File: src/rtl/thd_meas_ctrl_if.sv
// Capture/FFT handshake between the THD measurement sequencer (master)
// and the ADC capture / FFT datapath (slave).
interface thd_meas_ctrl_if;
  localparam int unsigned DATA_W = 16;

  logic              cap_start;
  logic              cap_done;
  logic              fft_start;
  logic              res_valid;
  logic [DATA_W-1:0] max_index;
  logic [DATA_W-1:0] thd_in;

  modport master (
    output cap_start,
    output fft_start,
    input  cap_done,
    input  res_valid,
    input  max_index,
    input  thd_in
  );

  modport slave (
    input  cap_start,
    input  fft_start,
    output cap_done,
    output res_valid,
    output max_index,
    output thd_in
  );
endinterface

File: src/rtl/thd_meas_ctrl.sv
// THD measurement sequencer: capture -> FFT -> bin check, with timeouts and result latch.
// THD_AUTORANGE_EN enables sample-rate auto-ranging; otherwise the rate comes from manual_rate.
module thd_meas_ctrl #(
  parameter int unsigned TIMEOUT_CYC = 50_000_000,
  parameter int unsigned SETTLE_CYC  = 1024,
  parameter int unsigned BIN_LO      = 32,
  parameter int unsigned BIN_HI      = 400,
  parameter int unsigned MAX_RETRY   = 3
) (
  input  logic            sys_clk,
  input  logic            sys_rst_n,
  input  logic            start,
  input  logic            auto_mode,
  input  logic [1:0]      manual_rate,
  output logic [1:0]      rate_sel,
  thd_meas_ctrl_if.master dp,
  output logic [15:0]     thd_out,
  output logic [1:0]      rate_out,
  output logic            busy,
  output logic            done,
  output logic [1:0]      err
);

  localparam int unsigned DATA_W = 16;
  localparam int unsigned TO_W   = (TIMEOUT_CYC > 1) ? $clog2(TIMEOUT_CYC) : 1;
  localparam int unsigned SET_W  = (SETTLE_CYC > 0) ? $clog2(SETTLE_CYC + 1) : 1;
  localparam int unsigned RTY_W  = (MAX_RETRY > 0) ? $clog2(MAX_RETRY + 1) : 1;

  localparam logic [1:0] ERR_OK      = 2'b00;
  localparam logic [1:0] ERR_TIMEOUT = 2'b01;
  localparam logic [1:0] ERR_RANGE   = 2'b10;
  localparam logic [1:0] ERR_RETRY   = 2'b11;

  typedef enum logic [2:0] {
    IDLE, SETTLE, CAPTURE, WAIT_CAP, FFT, WAIT_FFT, CHECK, DONE
  } state_t;

  state_t            state, state_nxt;
  logic [TO_W-1:0]   to_cnt, to_cnt_nxt;
  logic [SET_W-1:0]  set_cnt, set_cnt_nxt;
  logic [RTY_W-1:0]  retry_cnt, retry_nxt;
  logic [DATA_W-1:0] idx_q, idx_nxt;
  logic [DATA_W-1:0] thd_q, thd_q_nxt;
  logic [DATA_W-1:0] thd_out_nxt;
  logic [1:0]        rate_sel_nxt, rate_out_nxt, err_nxt;
  logic [1:0]        want_rate, start_rate, chk_err;
  logic              chk_rerange, to_hit, set_hit;
  logic              unused_ok;

  assign to_hit  = (to_cnt == TO_W'(TIMEOUT_CYC - 1));
  assign set_hit = (set_cnt == SET_W'(SETTLE_CYC));

`ifdef THD_AUTORANGE_EN
  localparam state_t START_ST = CAPTURE;

  logic idx_high, idx_low, want_ok;

  // Bin check: too high a bin wants a faster rate (lower code), too low a slower one.
  always_comb begin
    idx_high    = (idx_q > DATA_W'(BIN_HI));
    idx_low     = (idx_q < DATA_W'(BIN_LO));
    want_rate   = rate_sel;
    want_ok     = 1'b1;
    chk_rerange = 1'b0;
    chk_err     = ERR_OK;
    if (idx_high) begin
      want_ok   = (rate_sel != 2'd0);
      want_rate = rate_sel - 2'd1;
    end else if (idx_low) begin
      want_ok   = (rate_sel < 2'd2);
      want_rate = rate_sel + 2'd1;
    end
    if (idx_high || idx_low) begin
      if (!want_ok)                               chk_err = ERR_RANGE;
      else if (retry_cnt == RTY_W'(MAX_RETRY))    chk_err = ERR_RETRY;
      else                                        chk_rerange = 1'b1;
    end
  end

  assign start_rate = rate_sel;
  assign unused_ok  = ^manual_rate;
`else
  localparam state_t START_ST = SETTLE;

  assign chk_rerange = 1'b0;
  assign chk_err     = ERR_OK;
  assign want_rate   = rate_sel;
  // Code 3 is not a valid mux setting; clamp to the slowest rate.
  assign start_rate  = (manual_rate == 2'd3) ? 2'd2 : manual_rate;
  assign unused_ok   = ^{idx_q, retry_cnt, DATA_W'(BIN_LO), DATA_W'(BIN_HI), RTY_W'(MAX_RETRY)};
`endif

  // Next-state logic.
  always_comb begin
    state_nxt = state;
    case (state)
      IDLE:     if (start) state_nxt = START_ST;
      SETTLE:   if (set_hit) state_nxt = CAPTURE;
      CAPTURE:  state_nxt = WAIT_CAP;
      WAIT_CAP: begin
        if (dp.cap_done)  state_nxt = FFT;
        else if (to_hit)  state_nxt = DONE;
      end
      FFT:      state_nxt = WAIT_FFT;
      WAIT_FFT: begin
        if (dp.res_valid) state_nxt = CHECK;
        else if (to_hit)  state_nxt = DONE;
      end
      CHECK:    state_nxt = chk_rerange ? SETTLE : DONE;
      DONE:     state_nxt = auto_mode ? CAPTURE : IDLE;
      default:  state_nxt = IDLE;
    endcase
  end

  // Datapath/output next values; counters restart from zero whenever their state is left.
  always_comb begin
    rate_sel_nxt = rate_sel;
    rate_out_nxt = rate_out;
    thd_out_nxt  = thd_out;
    err_nxt      = err;
    retry_nxt    = retry_cnt;
    idx_nxt      = idx_q;
    thd_q_nxt    = thd_q;
    to_cnt_nxt   = '0;
    set_cnt_nxt  = '0;
    case (state)
      IDLE: begin
        if (start) begin
          err_nxt      = ERR_OK;
          retry_nxt    = '0;
          rate_sel_nxt = start_rate;
        end
      end
      SETTLE: begin
        if (!set_hit) set_cnt_nxt = set_cnt + SET_W'(1);
      end
      WAIT_CAP: begin
        if (!dp.cap_done) begin
          if (to_hit) err_nxt    = ERR_TIMEOUT;
          else        to_cnt_nxt = to_cnt + TO_W'(1);
        end
      end
      WAIT_FFT: begin
        if (dp.res_valid) begin
          idx_nxt   = dp.max_index;
          thd_q_nxt = dp.thd_in;
        end else if (to_hit) begin
          err_nxt = ERR_TIMEOUT;
        end else begin
          to_cnt_nxt = to_cnt + TO_W'(1);
        end
      end
      CHECK: begin
        if (chk_rerange) begin
          rate_sel_nxt = want_rate;
          retry_nxt    = retry_cnt + RTY_W'(1);
        end else begin
          err_nxt      = chk_err;
          thd_out_nxt  = thd_q;
          rate_out_nxt = rate_sel;
        end
      end
      DONE: begin
        if (auto_mode) begin
          err_nxt   = ERR_OK;
          retry_nxt = '0;
        end
      end
      default: ;
    endcase
  end

  // State and registered outputs; strobes are decoded from the next state.
  always_ff @(posedge sys_clk or negedge sys_rst_n) begin
    if (!sys_rst_n) begin
      state        <= IDLE;
      to_cnt       <= '0;
      set_cnt      <= '0;
      retry_cnt    <= '0;
      idx_q        <= '0;
      thd_q        <= '0;
      rate_sel     <= 2'd0;
      rate_out     <= 2'd0;
      thd_out      <= '0;
      err          <= ERR_OK;
      busy         <= 1'b0;
      done         <= 1'b0;
      dp.cap_start <= 1'b0;
      dp.fft_start <= 1'b0;
    end else begin
      state        <= state_nxt;
      to_cnt       <= to_cnt_nxt;
      set_cnt      <= set_cnt_nxt;
      retry_cnt    <= retry_nxt;
      idx_q        <= idx_nxt;
      thd_q        <= thd_q_nxt;
      rate_sel     <= rate_sel_nxt;
      rate_out     <= rate_out_nxt;
      thd_out      <= thd_out_nxt;
      err          <= err_nxt;
      busy         <= (state_nxt != IDLE);
      done         <= (state_nxt == DONE);
      dp.cap_start <= (state_nxt == CAPTURE);
      dp.fft_start <= (state_nxt == FFT);
    end
  end

endmodule
File: src/flat_wrapper.sv
// flat-port wrapper written by rule: the top's interface ports become plain ports
module thd_meas_ctrl_flat 
#(
  parameter int unsigned TIMEOUT_CYC = 50_000_000,
  parameter int unsigned SETTLE_CYC  = 1024,
  parameter int unsigned BIN_LO      = 32,
  parameter int unsigned BIN_HI      = 400,
  parameter int unsigned MAX_RETRY   = 3
)
  (sys_clk, sys_rst_n, start, auto_mode, manual_rate, rate_sel, thd_out, rate_out, busy, done, err, dp_cap_start, dp_fft_start, dp_cap_done, dp_res_valid, dp_max_index, dp_thd_in);
  thd_meas_ctrl_if dp_i ();
  input  logic sys_clk;
  input  logic sys_rst_n;
  input  logic start;
  input  logic auto_mode;
  input  logic [1:0] manual_rate;
  output logic [1:0] rate_sel;
  output logic [15:0] thd_out;
  output logic [1:0] rate_out;
  output logic busy;
  output logic done;
  output logic [1:0] err;
  output wire logic [$bits(dp_i.cap_start)-1:0] dp_cap_start;
  output wire logic [$bits(dp_i.fft_start)-1:0] dp_fft_start;
  input wire logic [$bits(dp_i.cap_done)-1:0] dp_cap_done;
  input wire logic [$bits(dp_i.res_valid)-1:0] dp_res_valid;
  input wire logic [$bits(dp_i.max_index)-1:0] dp_max_index;
  input wire logic [$bits(dp_i.thd_in)-1:0] dp_thd_in;
  assign dp_cap_start = dp_i.cap_start;
  assign dp_fft_start = dp_i.fft_start;
  assign dp_i.cap_done = dp_cap_done;
  assign dp_i.res_valid = dp_res_valid;
  assign dp_i.max_index = dp_max_index;
  assign dp_i.thd_in = dp_thd_in;
  thd_meas_ctrl #(.TIMEOUT_CYC(TIMEOUT_CYC), .SETTLE_CYC(SETTLE_CYC), .BIN_LO(BIN_LO), .BIN_HI(BIN_HI), .MAX_RETRY(MAX_RETRY)) u_core (.sys_clk(sys_clk), .sys_rst_n(sys_rst_n), .start(start), .auto_mode(auto_mode), .manual_rate(manual_rate), .rate_sel(rate_sel), .dp(dp_i), .thd_out(thd_out), .rate_out(rate_out), .busy(busy), .done(done), .err(err));
endmodule
File: config.mk
export PLATFORM = ihp-sg13g2
export DESIGN_NAME = thd_meas_ctrl_flat
export DESIGN_NICKNAME = d
export VERILOG_FILES = /design/src/rtl/thd_meas_ctrl_if.sv /design/src/rtl/thd_meas_ctrl.sv /design/src/flat_wrapper.sv
export SDC_FILE = /design/constraint.sdc
export NUM_CORES = 1
export LEC_CHECK = 0
export BUFFER_PORTS_ARGS = -buffer_cell sg13g2_buf_2
export CAP_MARGIN = 10
export CORE_MARGIN = 20
export CORE_UTILIZATION = 59
export CTS_CLUSTER_SIZE = 7
export DETAILED_ROUTE_END_ITERATION = 16
export GPL_ROUTABILITY_DRIVEN = 1
export GPL_TIMING_DRIVEN = 1
export PLACE_DENSITY = 0.93
export SLEW_MARGIN = 0
export SYNTH_ARGS = -nofsm -noshare
export SYNTH_HDL_FRONTEND = slang
export SYNTH_SLANG_ARGS = --single-unit
File: constraint.sdc
create_clock -name sys_clk -period 2.3 [get_ports sys_clk]
set_input_delay 0.115 -clock sys_clk [delete_from_list [all_inputs] [get_ports sys_clk]]
set_output_delay 0.115 -clock sys_clk [all_outputs]
set_load 0.02 [all_outputs]
-- Word-level counts from Yosys, hierarchy flattened
Cells that the tools add are included.
- equality and inequality tests: 17
- multiplexer cells: 20
- add/subtract/negate cells: 2
- reductions and logical operators: 6
- operators by type and width (operator ; number):
    26-bit 2-to-1 mux ; 3
    26-bit case mux with 2 select lines ; 1
    26-bit by 1-bit adder with 26-bit output (second input constant) ; 1
    26-bit equality test (second input constant) ; 1
    3-bit case mux with 8 select lines ; 1
    11-bit 2-to-1 mux ; 2
    3-bit equality test (second input constant) ; 6
    3-bit 2-to-1 mux ; 5
    2-bit 2-to-1 mux ; 7
    11-bit by 1-bit adder with 11-bit output (second input constant) ; 1
    11-bit equality test (second input constant) ; 1
    2-bit case mux with 5 select lines ; 1
    3-bit by 2-bit equality test with 1-bit output (second input constant) ; 3
    2-bit != test (second input constant) ; 4
    5-bit AND reduction ; 1
    5-bit nonzero test ; 1
    2-bit AND reduction ; 2
    3-bit by 1-bit equality test with 1-bit output (second input constant) ; 1
    3-bit zero test ; 1
    3-bit nonzero test ; 1
    2-bit equality test (second input constant) ; 1
- register bits after elaboration: 82
- word-level logic and storage cells: 57
- output and inout port bits: 26
- input bits: 40

-- Longest topological paths before layout
Gate-level depths: netlist (run 1).
- depth in word-level cells: 5
- mapped depth: 8
- gate-level depth less buffers: 5

-- Least setup slack after synthesis (run 1)
OpenSTA, ideal clock, no wires.
- path kind: flip-flop to flip-flop
- start: reg u_core.to_cnt[12]
- end: reg u_core.to_cnt[23]
- arrival time: 0.967 ns
- required time: 2.179 ns
- path buffers: 0
- period minus slack after synthesis: 1.088 ns
- setup slack: 1.212 ns
- stages on the path, launching flop included: 6
- cell sequence: dfrbpq_1 nand4_1 nor4_2 nand4_1 xor2_1 nor2_1
- longest elaborated chain between the ends: 4
- elaborated cells between the ends (all ways): 6
- RTL lines (element ; line ; source):
    start, declared ; thd_meas_ctrl.sv:39 ; logic [TO_W-1:0] to_cnt, to_cnt_nxt;
    start signal, assigned ; thd_meas_ctrl.sv:192 ; to_cnt <= to_cnt_nxt;
    26-bit by 1-bit adder with 26-bit output or 26-bit equality test (tied branches) ; thd_meas_ctrl.sv:140, thd_meas_ctrl.sv:150, thd_meas_ctrl.sv:50 ;
    26-bit 2-to-1 mux * ; thd_meas_ctrl.sv:139, thd_meas_ctrl.sv:147 ;
    26-bit 2-to-1 mux (on tied branches) ; thd_meas_ctrl.sv:144, thd_meas_ctrl.sv:138 ;
    26-bit case mux with 2 select lines * ; thd_meas_ctrl.sv:126 ; case (state)
    via u_core.to_cnt_nxt[23] ; thd_meas_ctrl.sv:39 ;
Mark *: on every way through the listed nets, which the timed path passes. The rest lies on a longest branch.
A chain may end at the register's enable or synchronous reset.

-- Final worst setup path (run 1)
- start: reg u_core.to_cnt[22]
- end: reg u_core.done
- longest elaborated chain between the ends: 5
- elaborated cells between the ends (all ways): 6
- RTL lines (element ; line ; source):
    26-bit equality test * ; thd_meas_ctrl.sv:50 ; assign to_hit = (to_cnt == TO_W'(TIMEOUT_CYC - 1));
    3-bit 2-to-1 mux * ; thd_meas_ctrl.sv:102, thd_meas_ctrl.sv:107 ;
    3-bit 2-to-1 mux (on tied branches) ; thd_meas_ctrl.sv:106, thd_meas_ctrl.sv:101 ;
    3-bit case mux with 8 select lines * ; thd_meas_ctrl.sv:96 ; case (state)
    via u_core.state_nxt[1] ; thd_meas_ctrl.sv:38 ; state_t state, state_nxt;
    3-bit equality test * ; thd_meas_ctrl.sv:202 ; done <= (state_nxt == DONE);
    end signal, assigned ; thd_meas_ctrl.sv:202 ;
    end, declared ; thd_meas_ctrl.sv:20 ; output logic done,
Marked as above.

==> results.yml, run 1 <==
clocking:
  clk_pin_slew_ns: 0.04
  clock_path_buffers: 2
  clock-sinks: 81
  htree_levels: 4
  cts_tree: "built"
  cts_hold_buf: 19
  numCtsBuffers: 17
  clock-root-buffer: "buf_4"
  clk_latency_ns: 0.35
  cts_resized: 0
  postCtsSetupBuffers: 0
synthesis:
  synth_area_sq_mm: 0.00664
  synthesis.nets: 356
  syn_inst: 316
  synth_top_cells_by_count: "81 x dfrbpq_1, 44 x nor2_1, 35 x mux2_1, 23 x xor2_1"
  avgSynthCellArea_sq_um: 21.0
  ys_seq_elements: 81
  synth.largest_area_cell: "dfrbpq_1"
  synth.top_cell.area_share_pct: 59.8
  synth_cell_type_count: 31
  yosys_most_used_dff: "dfrbpq_1"
  ys_seq_area_share_pct: 59.8
  yosysMostFrequentCell: "dfrbpq_1"
  yosys_warnings: 1
  yosys-top-cells-area: "dfrbpq_1 60%, mux2_1 9.6%, xor2_1 5.0%"
die:
  row_count: 27
  core_area_sq_mm: 0.0108
  die_height_microns: 146
  fp.dieW_microns: 146
  initial_core_util_pct: 61.6
  dieArea_sq_mm: 0.0213
  tap_cells: 0
  pin_count: 66
drt:
  viasPerCell: 7.44
  dr.pass1.iters: 5
  drc: 0
  vias: 3191
  wirelength_microns: 16500
  ant_nets: 0
  first_iter_violations: 297
  wl_per_cell_microns: 38.4
global_routing:
  track_usage_pct: 9.56
  grt_pass1_vias: 2911
  grt_max_degree: 17
  antenna_found_initial: 0
  grt_overflow: 0
  grt_pass1_wl_microns: 22100
timing:
  holdWs_ns: 0.120
  finalSetupTns_ns: 0
  max_slew.worst_pin.slew_ns: 0.403
  min_period_over_period_pct: 77.1
  max_slew_margin_pct: 83.9
  max_clock_freq_ghz: 0.564
  fin_skew_ns: 0.0121
  rsz0062_at_grt: "no"
  setup_viol: 0
  finalHoldViolCount: 0
  fin_crit_ns: 1.77
  drv_fanout: 1
  final_max_slew_viol_count: 0
power_and_ir_drop:
  power_w: 0.00391
  combPwrFrac_pct: 14.4
  power_density_mw_per_mm2: 494
  ir_drop_uv: 3880
  switchingPower_w: 0.000903
  seqPwrFrac_pct: 60.4
  swShare_pct: 23.1
  cellLeakagePower_nw: 249
  intPower_w: 0.00300
  clock_power_share_pct: 25.3
critical_path:
  rr_worst_depth: 5
  critical_path_peak_fanout: 4
  cp-start-kind: "flip-flop"
  r2r-end: "u_core.done"
  cp_data_arrival_time_ns: 2.00
  cp.required_ns: 2.52
  worst-r2r-setup-slack_ns: 0.53
  rr_startpoint: "u_core.to_cnt[22]"
  crit_path_end_kind: "flip-flop"
  critical_path_class: "flip-flop to flip-flop"
final_layout:
  area_delta_synth_final_pct: 19.2
  final_nets: 456
  seq_area_sq_mm: 0.00397
  fillers: 368
  final_util_pct: 73.4
  stdcell_count: 429
  drive_gt1_share_pct: 17.0
  multiInputGateArea_sq_mm: 0.00249
  n_antenna_cell: 0
hold_path:
  min_from: "dp_cap_done"
  holdPathStages: 3
  hold_end: "u_core.state[2]"
  hold_class: "input port to flip-flop"
run_status:
  violations: "fanout limit"
  status: "complete, but fails checks"
job:
  drv_cap: 0
placement:
  placed_cells: 377
  routabilityCongestion: 0.519
  dpl.hpwl_microns: 8350
  numPortBuffers: 48
==> kinds of logic (layout without fill, tap and decap cells) <==
family,Yosys count,after routing,share of synthesized area [%]
AOI/OAI and AO/OA,12,12,1.99
xor gates and xnor gates,36,36,7.87
buffers and inverters,17,130,2.60
DFF,81,81,59.8
muxes,35,35,9.56
other,1,1,0.109
and+or+nand+nor,134,134,18.1
==> sequential cells by signal (all words and copies together), names as in the netlist <==
name	cells
u_core.dp.fft_start	1
u_core.state	3
u_core.busy	1
u_core.rate_sel	2
u_core.err	1
u_core.done	1
u_core.dp.cap_start	1
u_core.thd_out	16
u_core.to_cnt	26
u_core.set_cnt	11
u_core.rate_out	2
u_core.thd_q	16
==> layout by cell type, fill, tap and decap left out, types with 2 or more instances in the layout <==
cell type and count:
and4_1 3, and3_1 3, nor3_1 6, xor2_1 23
a21oi_1 2, mux2_1 35, nand2b_1 7, nand3_1 16
a221oi_1 2, buf_1 25, nor2_1 44, or2_2 4
a21o_1 2, o21ai_1 5, buf_2 48, dlygate4sd3_1 20
dfrbpq_1 81, nand2_1 16, buf_8 16, inv_1 20
xnor2_1 13, nor4_1 6, nor2b_1 7, nand4_1 12
and2_1 5
==> worst max-delay path by stage <==
stage                                   end  depth (start not counted)         startpoint
after floorplan           u_core.to_cnt[23]                          5  u_core.to_cnt[12]
after global placement    u_core.to_cnt[19]                          7   u_core.to_cnt[0]
after detailed placement  u_core.to_cnt[25]                          7   u_core.to_cnt[0]
after CTS                 u_core.to_cnt[23]                          7   u_core.to_cnt[0]
after global routing            u_core.done                          5  u_core.to_cnt[22]
final                           u_core.done                          5  u_core.to_cnt[22]
==> critical path, stage by stage (launching register included) <==
cell      delay, ns
dfrbpq_1       0.20
nand4_1        0.32
nor4_1         0.40
nand4_1        0.39
nand3_1        0.19
and3_1         0.15
==> layout make-up <==
type,count,share of cell area (%)
Clock buffer,17,4.95
Clock inverter,15,1.03
Inverter,5,0.344
Multi-Input combinational cell,217,31.5
Sequential cell,81,50.1
Tie cell,1,0.0917
Timing Repair Buffer,93,11.9
==> stage by stage <==
step           setup slack (ns)  cell area, sq um
2_1_floorplan              1.21              6640
3_3_place_gp              0.862              7110
3_5_place_dp              0.798              7110
4_1_cts                   0.779              7900
5_1_grt                   0.398              7910
6_report                  0.527              7910
==> power by group through the flow <==
stage,clock network (W),registers [W],logic (W)
6_report,0.000987,0.00236,0.000562
5_1_grt,0.00103,0.00237,0.000595
4_1_cts,0.000942,0.00233,0.000505
3_5_place_dp,0,0.00235,0.000467
3_3_place_gp,0,0.00233,0.000436
2_1_floorplan,0,0.00234,0.000302
==> metal layers <==
| metal | global-route usage (%) | wire length [microns] | vias up | share of wire [%] |
|---|---|---|---|---|
| Metal1 | - | - | 1365 | - |
| Metal2 | 26.6 | 8380 | 1581 | 51 |
| Metal3 | 12.7 | 6200 | 242 | 38 |
| Metal4 | 0.905 | 1880 | 3 | 11 |
| Metal5 | 0 | 4 | - | 0.024 |
Power figures use the tool's default switching activity.
==> run 2: changes to the inputs <==
Settings changed: CORE_UTILIZATION 59 to 56, PLACE_DENSITY 0.93 to 0.89.
Clock period 2.3 ns to 1.7 ns, I/O delays scaled along.
==> run 2 against run 1 <==
Effect of this change: the run still ends with fanout limit unresolved; non-clock buffer count grew 5; critical path type unchanged; cell count grew 1.2%; cell area rose by 0.62%; utilization decreased by 4.1 points; largest power group unchanged; global-route usage shrank 1.5 points.
==> results.yml, run 2 (synthesized netlist as in run 1, its figures left out) <==
final_layout:
  final_area_sq_mm: 0.00796
  area_delta_synth_final_pct: 19.9
  final_common_cell: "dfrbpq_1"
  drive_gt1_share_pct: 17.7
  largest_register: "u_core.to_cnt"
  final_util_pct: 69.3
  largest_reg_flops: 26
  largestRegisters: "u_core.to_cnt: 26 flops, u_core.thd_out: 16 flops, u_core.thd_q: 16 flops"
  final_nets: 461
  n_antenna_cell: 0
  final_cell_mix: "81 x dfrbpq_1, 51 x buf_2, 44 x nor2_1, 35 x mux2_1, 26 x buf_1"
critical_path:
  cp_data_arrival_time_ns: 1.55
  rr_worst_depth: 6
  critical_path_peak_fanout: 7
  critPathSlowestCell: "nand4_1"
  rr_startpoint: "u_core.to_cnt[22]"
  cp-start-kind: "flip-flop"
  cp.required_ns: 1.91
  r2r-end: "u_core.to_cnt[15]"
  crit_path_end_kind: "flip-flop"
  slowest_delay_ns: 0.25
  cp_common_cell: "nand4_1"
  critical_path_class: "flip-flop to flip-flop"
  worst-r2r-setup-slack_ns: 0.36
  worstPathCellList: "nand4_1, nor4_1, nand4_1, nand2b_2, buf_1, nor2_1"
timing:
  fin_skew_ns: 0.00678
  drv_fanout: 1
  finalHoldViolCount: 0
  fin_crit_ns: 1.34
  setup_viol: 0
  max_slew_margin_pct: 81.1
  finalSetupTns_ns: 0
  holdWs_ns: 0.0494
  max_slew.worst_pin.slew_ns: 0.473
  min_period_over_period_pct: 78.7
  rsz0062_at_grt: "no"
  max_clock_freq_ghz: 0.747
  final_max_slew_viol_count: 0
clocking:
  cts_resized: 0
  numCtsBuffers: 17
  clock-root-buffer: "buf_4"
  htree_levels: 4
  clock_path_buffers: 2
  clk_pin_slew_ns: 0.03
  cts_tree: "built"
  clk_latency_ns: 0.33
  clock-sinks: 81
drt:
  drc: 0
  wirelength_microns: 12800
  wl_per_cell_microns: 29.5
  wl_metal3_microns: 5180
  wl_metal2_microns: 6670
  dr.pass1.iters: 4
  vias: 2841
  wl_metal4_microns: 903
  viasPerCell: 6.55
  ant_nets: 0
  first_iter_violations: 221
hold_path:
  hold_end: "u_core.state[2]"
  min_from: "dp_cap_done"
  hold_class: "input port to flip-flop"
  holdPathStages: 3
job:
  drv_cap: 0
global_routing:
  track_usage_pct: 8.07
  grt_use_metal3_pct: 11.0
  use_metal4_pct: 0.530
  grt_max_degree: 17
  grt_pass1_vias: 2750
  grt_util_metal2_pct: 22.3
  grt_overflow: 0
  antenna_found_initial: 0
  grt_pass1_wl_microns: 19500
  grt_most_used_layer: "Metal2"
power_and_ir_drop:
  power_density_mw_per_mm2: 643
  cellLeakagePower_nw: 285
  ir_drop_uv: 7740
run_status:
  status: "complete, but fails checks"
  violations: "fanout limit"
die:
  initial_core_util_pct: 57.8
  pin_count: 66
  row_count: 28
  fp.dieW_microns: 149
  die_height_microns: 149
  tap_cells: 0
  dieArea_sq_mm: 0.0222
  core_area_sq_mm: 0.0115
placement:
  dpl.hpwl_microns: 8180
  routabilityCongestion: 0.482
  placed_area_sq_mm: 0.00716
  numPortBuffers: 48
run 2: cell types whose count changed in the layout (fill, tap and decap cells not counted):
cell,change
buf_1,+1
buf_2,+3
buf_4,+1
run 2: layout make-up:
class	instances	area, sq um
clock buffer	17	392
clock inverter	15	81.6
fill	456	3520
inverter	5	27.2
multi-input combinational	217	2490
sequential	81	3970
tie	1	7.26
timing repair buffer	98	992
run 2: timing repair:
| action | 4_1_cts | 5_1_grt |
|---|---|---|
| endpoints found under the hold margin | 20 | 0 |
| setup buffers | 0 | 0 |
| hold buffers | 20 | 0 |
| setup endpoints to repair | 0 | 0 |
run 2: metal layers:
layer   part of all wire (%)  vias to the layer above
Metal2                    52                     1333
Metal5                  0.36                        -
Metal3                    40                      120
Metal1                     -                     1382
Metal4                   7.1                        6
run 2: worst max path at each step:
stage	start	cells after the start	slack (ns)	end
3_5_place_dp	u_core.to_cnt[22]	6	0.39	u_core.to_cnt[15]
6_report	u_core.to_cnt[22]	6	0.36	u_core.to_cnt[15]
3_3_place_gp	u_core.to_cnt[22]	6	0.44	u_core.to_cnt[12]
4_1_cts	u_core.to_cnt[22]	6	0.37	u_core.to_cnt[7]
5_1_grt	u_core.to_cnt[22]	6	0.24	u_core.to_cnt[7]
2_1_floorplan	u_core.to_cnt[12]	5	0.61	u_core.to_cnt[23]
run 2: through the flow:
stage / power [W] / setup WS, ns / cells
final: 0.00512 / 0.362 / 434
after global placement: 0.00375 / 0.439 / 382
after global routing: 0.00529 / 0.245 / 434
after CTS: 0.00510 / 0.372 / 434
after floorplan: 0.00358 / 0.612 / 316
after detailed placement: 0.00380 / 0.386 / 382
run 2: critical path, delay by kind of cell, from the launching register on:
| family | cells | cell delay, ns |
|---|---|---|
| buffers and inverters | 1 | 0.15 |
| DFF | 1 | 0.20 |
| and+or+nand+nor | 5 | 0.87 |
run 2: where the power goes:
group | internal [W] | switching (W) | total (W)
clock network | 0.000735 | 0.000526 | 0.00126
logic | 0.000319 | 0.000371 | 0.000690
registers | 0.00301 | 0.000159 | 0.00317
total | 0.00406 | 0.00106 | 0.00512
==> run 3: changes to the inputs <==
Clock period 1.7 ns to 1.3 ns, I/O delays scaled along.
==> run 3 against run 2 <==
Effect of this change: cell count up 2.8%; setup slack worse by 0.34 ns; the flow still finishes with violations (fanout limit); largest cell class unchanged; largest power group unchanged; global-route usage down 0.055 points; count of clock-buffer cells in the layout unchanged; cell area up 1.8%; critical path type unchanged; combinational power up 36%; non-clock buffer count up 12.
==> results.yml, run 3 (synthesized netlist as in run 1, its figures left out) <==
clocking:
  cts_tree: "built"
  clock-root-buffer: "buf_4"
  numCtsBuffers: 17
  clk_latency_ns: 0.34
  htree_levels: 4
  clock-sinks: 81
  clk_pin_slew_ns: 0.04
  clock_path_buffers: 2
global_routing:
  grt_overflow: 0
  antenna_found_initial: 0
  grt_max_degree: 17
  track_usage_pct: 8.01
  grt_pass1_vias: 2875
  grt_pass1_wl_microns: 19700
die:
  row_count: 28
  initial_core_util_pct: 57.8
  tap_cells: 0
  core_area_sq_mm: 0.0115
  dieArea_sq_mm: 0.0222
  pin_count: 66
  die_height_microns: 149
  fp.dieW_microns: 149
timing:
  final_max_slew_viol_count: 0
  min_period_over_period_pct: 97.9
  max_clock_freq_ghz: 0.785
  drv_fanout: 1
  max_slew_margin_pct: 89.1
  holdWs_ns: 0.0262
  setup_viol: 0
  rsz0062_at_grt: "yes"
  max_slew.worst_pin.slew_ns: 0.273
  fin_crit_ns: 1.27
  fin_skew_ns: 0.00712
  finalHoldViolCount: 0
final_layout:
  largestRegisters: "u_core.to_cnt: 26 flops, u_core.thd_out: 16 flops, u_core.thd_q: 16 flops"
  largest_register: "u_core.to_cnt"
  multiInputGateArea_sq_mm: 0.00250
  drive_gt1_share_pct: 20.0
  final_nets: 473
  largest_reg_flops: 26
  seq_area_sq_mm: 0.00397
  n_antenna_cell: 0
  final_area_sq_mm: 0.00810
  area_delta_synth_final_pct: 22.0
  fillers: 430
  final_cell_mix: "81 x dfrbpq_1, 60 x buf_2, 44 x nor2_1, 35 x mux2_1, 28 x buf_1"
  final_common_cell: "dfrbpq_1"
run_status:
  violations: "fanout limit"
  status: "complete, but fails checks"
drt:
  dr.pass1.iters: 4
  vias: 2852
  viasPerCell: 6.39
  wl_per_cell_microns: 29.0
  first_iter_violations: 206
  ant_nets: 0
  wirelength_microns: 13000
  drc: 0
critical_path:
  cp-start-kind: "flip-flop"
  critical_path_class: "flip-flop to flip-flop"
  cp.required_ns: 1.50
  cp_data_arrival_time_ns: 1.47
  critical_path_peak_fanout: 4
  crit_path_end_kind: "flip-flop"
power_and_ir_drop:
  ir_drop_uv: 10600
  cellLeakagePower_nw: 281
  power_density_mw_per_mm2: 832
  power_w: 0.00674
placement:
  placed_area_sq_mm: 0.00724
  numPortBuffers: 48
  routabilityCongestion: 0.484
  dpl.hpwl_microns: 8080
job:
  drv_cap: 0
hold_path:
  hold_class: "input port to flip-flop"
## run 3: cell count changes in the layout (fill, tap and decap cells not counted)
| cell | delta |
|---|---|
| buf_1 | +2 |
| buf_2 | +9 |
| buf_4 | -1 |
| and3_1 | -1 |
| and3_2 | +1 |
| buf_8 | +2 |
| nor4_1 | -1 |
| nor4_2 | +1 |
## run 3: final timing paths
kind / from / slack [ns] / depth (start not counted) / to
setup / recovery: u_core.to_cnt[14] / 0.03 / 7 / u_core.to_cnt[18]
hold / removal: dp_cap_done / 0.03 / 3 / u_core.state[2]
setup reg to reg: u_core.to_cnt[14] / 0.03 / 7 / u_core.to_cnt[18]
hold reg to reg: u_core.to_cnt[0] / 0.32 / 1 / u_core.to_cnt[0]
max in group asynchronous: sys_rst_n / 0.52 / 4 / u_core.thd_out[13]
min in group asynchronous: sys_rst_n / 0.33 / 2 / u_core.to_cnt[8]
## run 3: report_power, final
group / switching, W / total, W / internal [W]
clock: 0.000702 / 0.00166 / 0.000962
combinational: 0.000494 / 0.000941 / 0.000448
sequential: 0.000202 / 0.00414 / 0.00394
total: 0.00140 / 0.00674 / 0.00535
## run 3: what timing repair did
| item | in CTS | in global routing |
|---|---|---|
| gates resized for setup | 0 | 4 |
| pin swaps | 1 | 5 |
| hold endpoints to repair | 20 | 0 |
| hold buffers | 20 | 0 |
| setup buffers | 1 | 4 |
| endpoints found under the setup margin | 8 | 19 |
## run 3: per-layer routing
layer	wire [microns]	track usage [%]	part of all wire, %
Metal3	5330	11.3	41
Metal4	787	0.191	6.1
Metal2	6840	22.0	53
Metal5	0	0	0
## run 3: metrics by stage
step / worst slack [ns] / std cells / util, % / TNS, ns
after CTS: 0.00684 / 442 / 70.1 / 0
after global routing: -0.0590 / 446 / 70.6 / -0.218
final: 0.0269 / 446 / 70.6 / 0
after detailed placement: 0.0178 / 389 / 63.1 / 0
after global placement: 0.0851 / 389 / 63.1 / 0
after floorplan: 0.212 / 316 / - / 0
## run 3: layout make-up
class                           instances  area share (%)
Sequential cell                        81            49.0
Multi-Input combinational cell        217            30.9
Timing Repair Buffer                  110            13.8
Clock buffer                           17            4.84
Clock inverter                         15            1.01
Inverter                                5           0.336
Tie cell                                1          0.0896
## run 3: worst max-delay path: stages, from the launching register on
cell and delay (ns):
dfrbpq_1 0.22, nand4_1 0.15, buf_2 0.13, buf_1 0.08
nor4_1 0.21, nand3_1 0.15, xor2_1 0.12, nor2_1 0.08
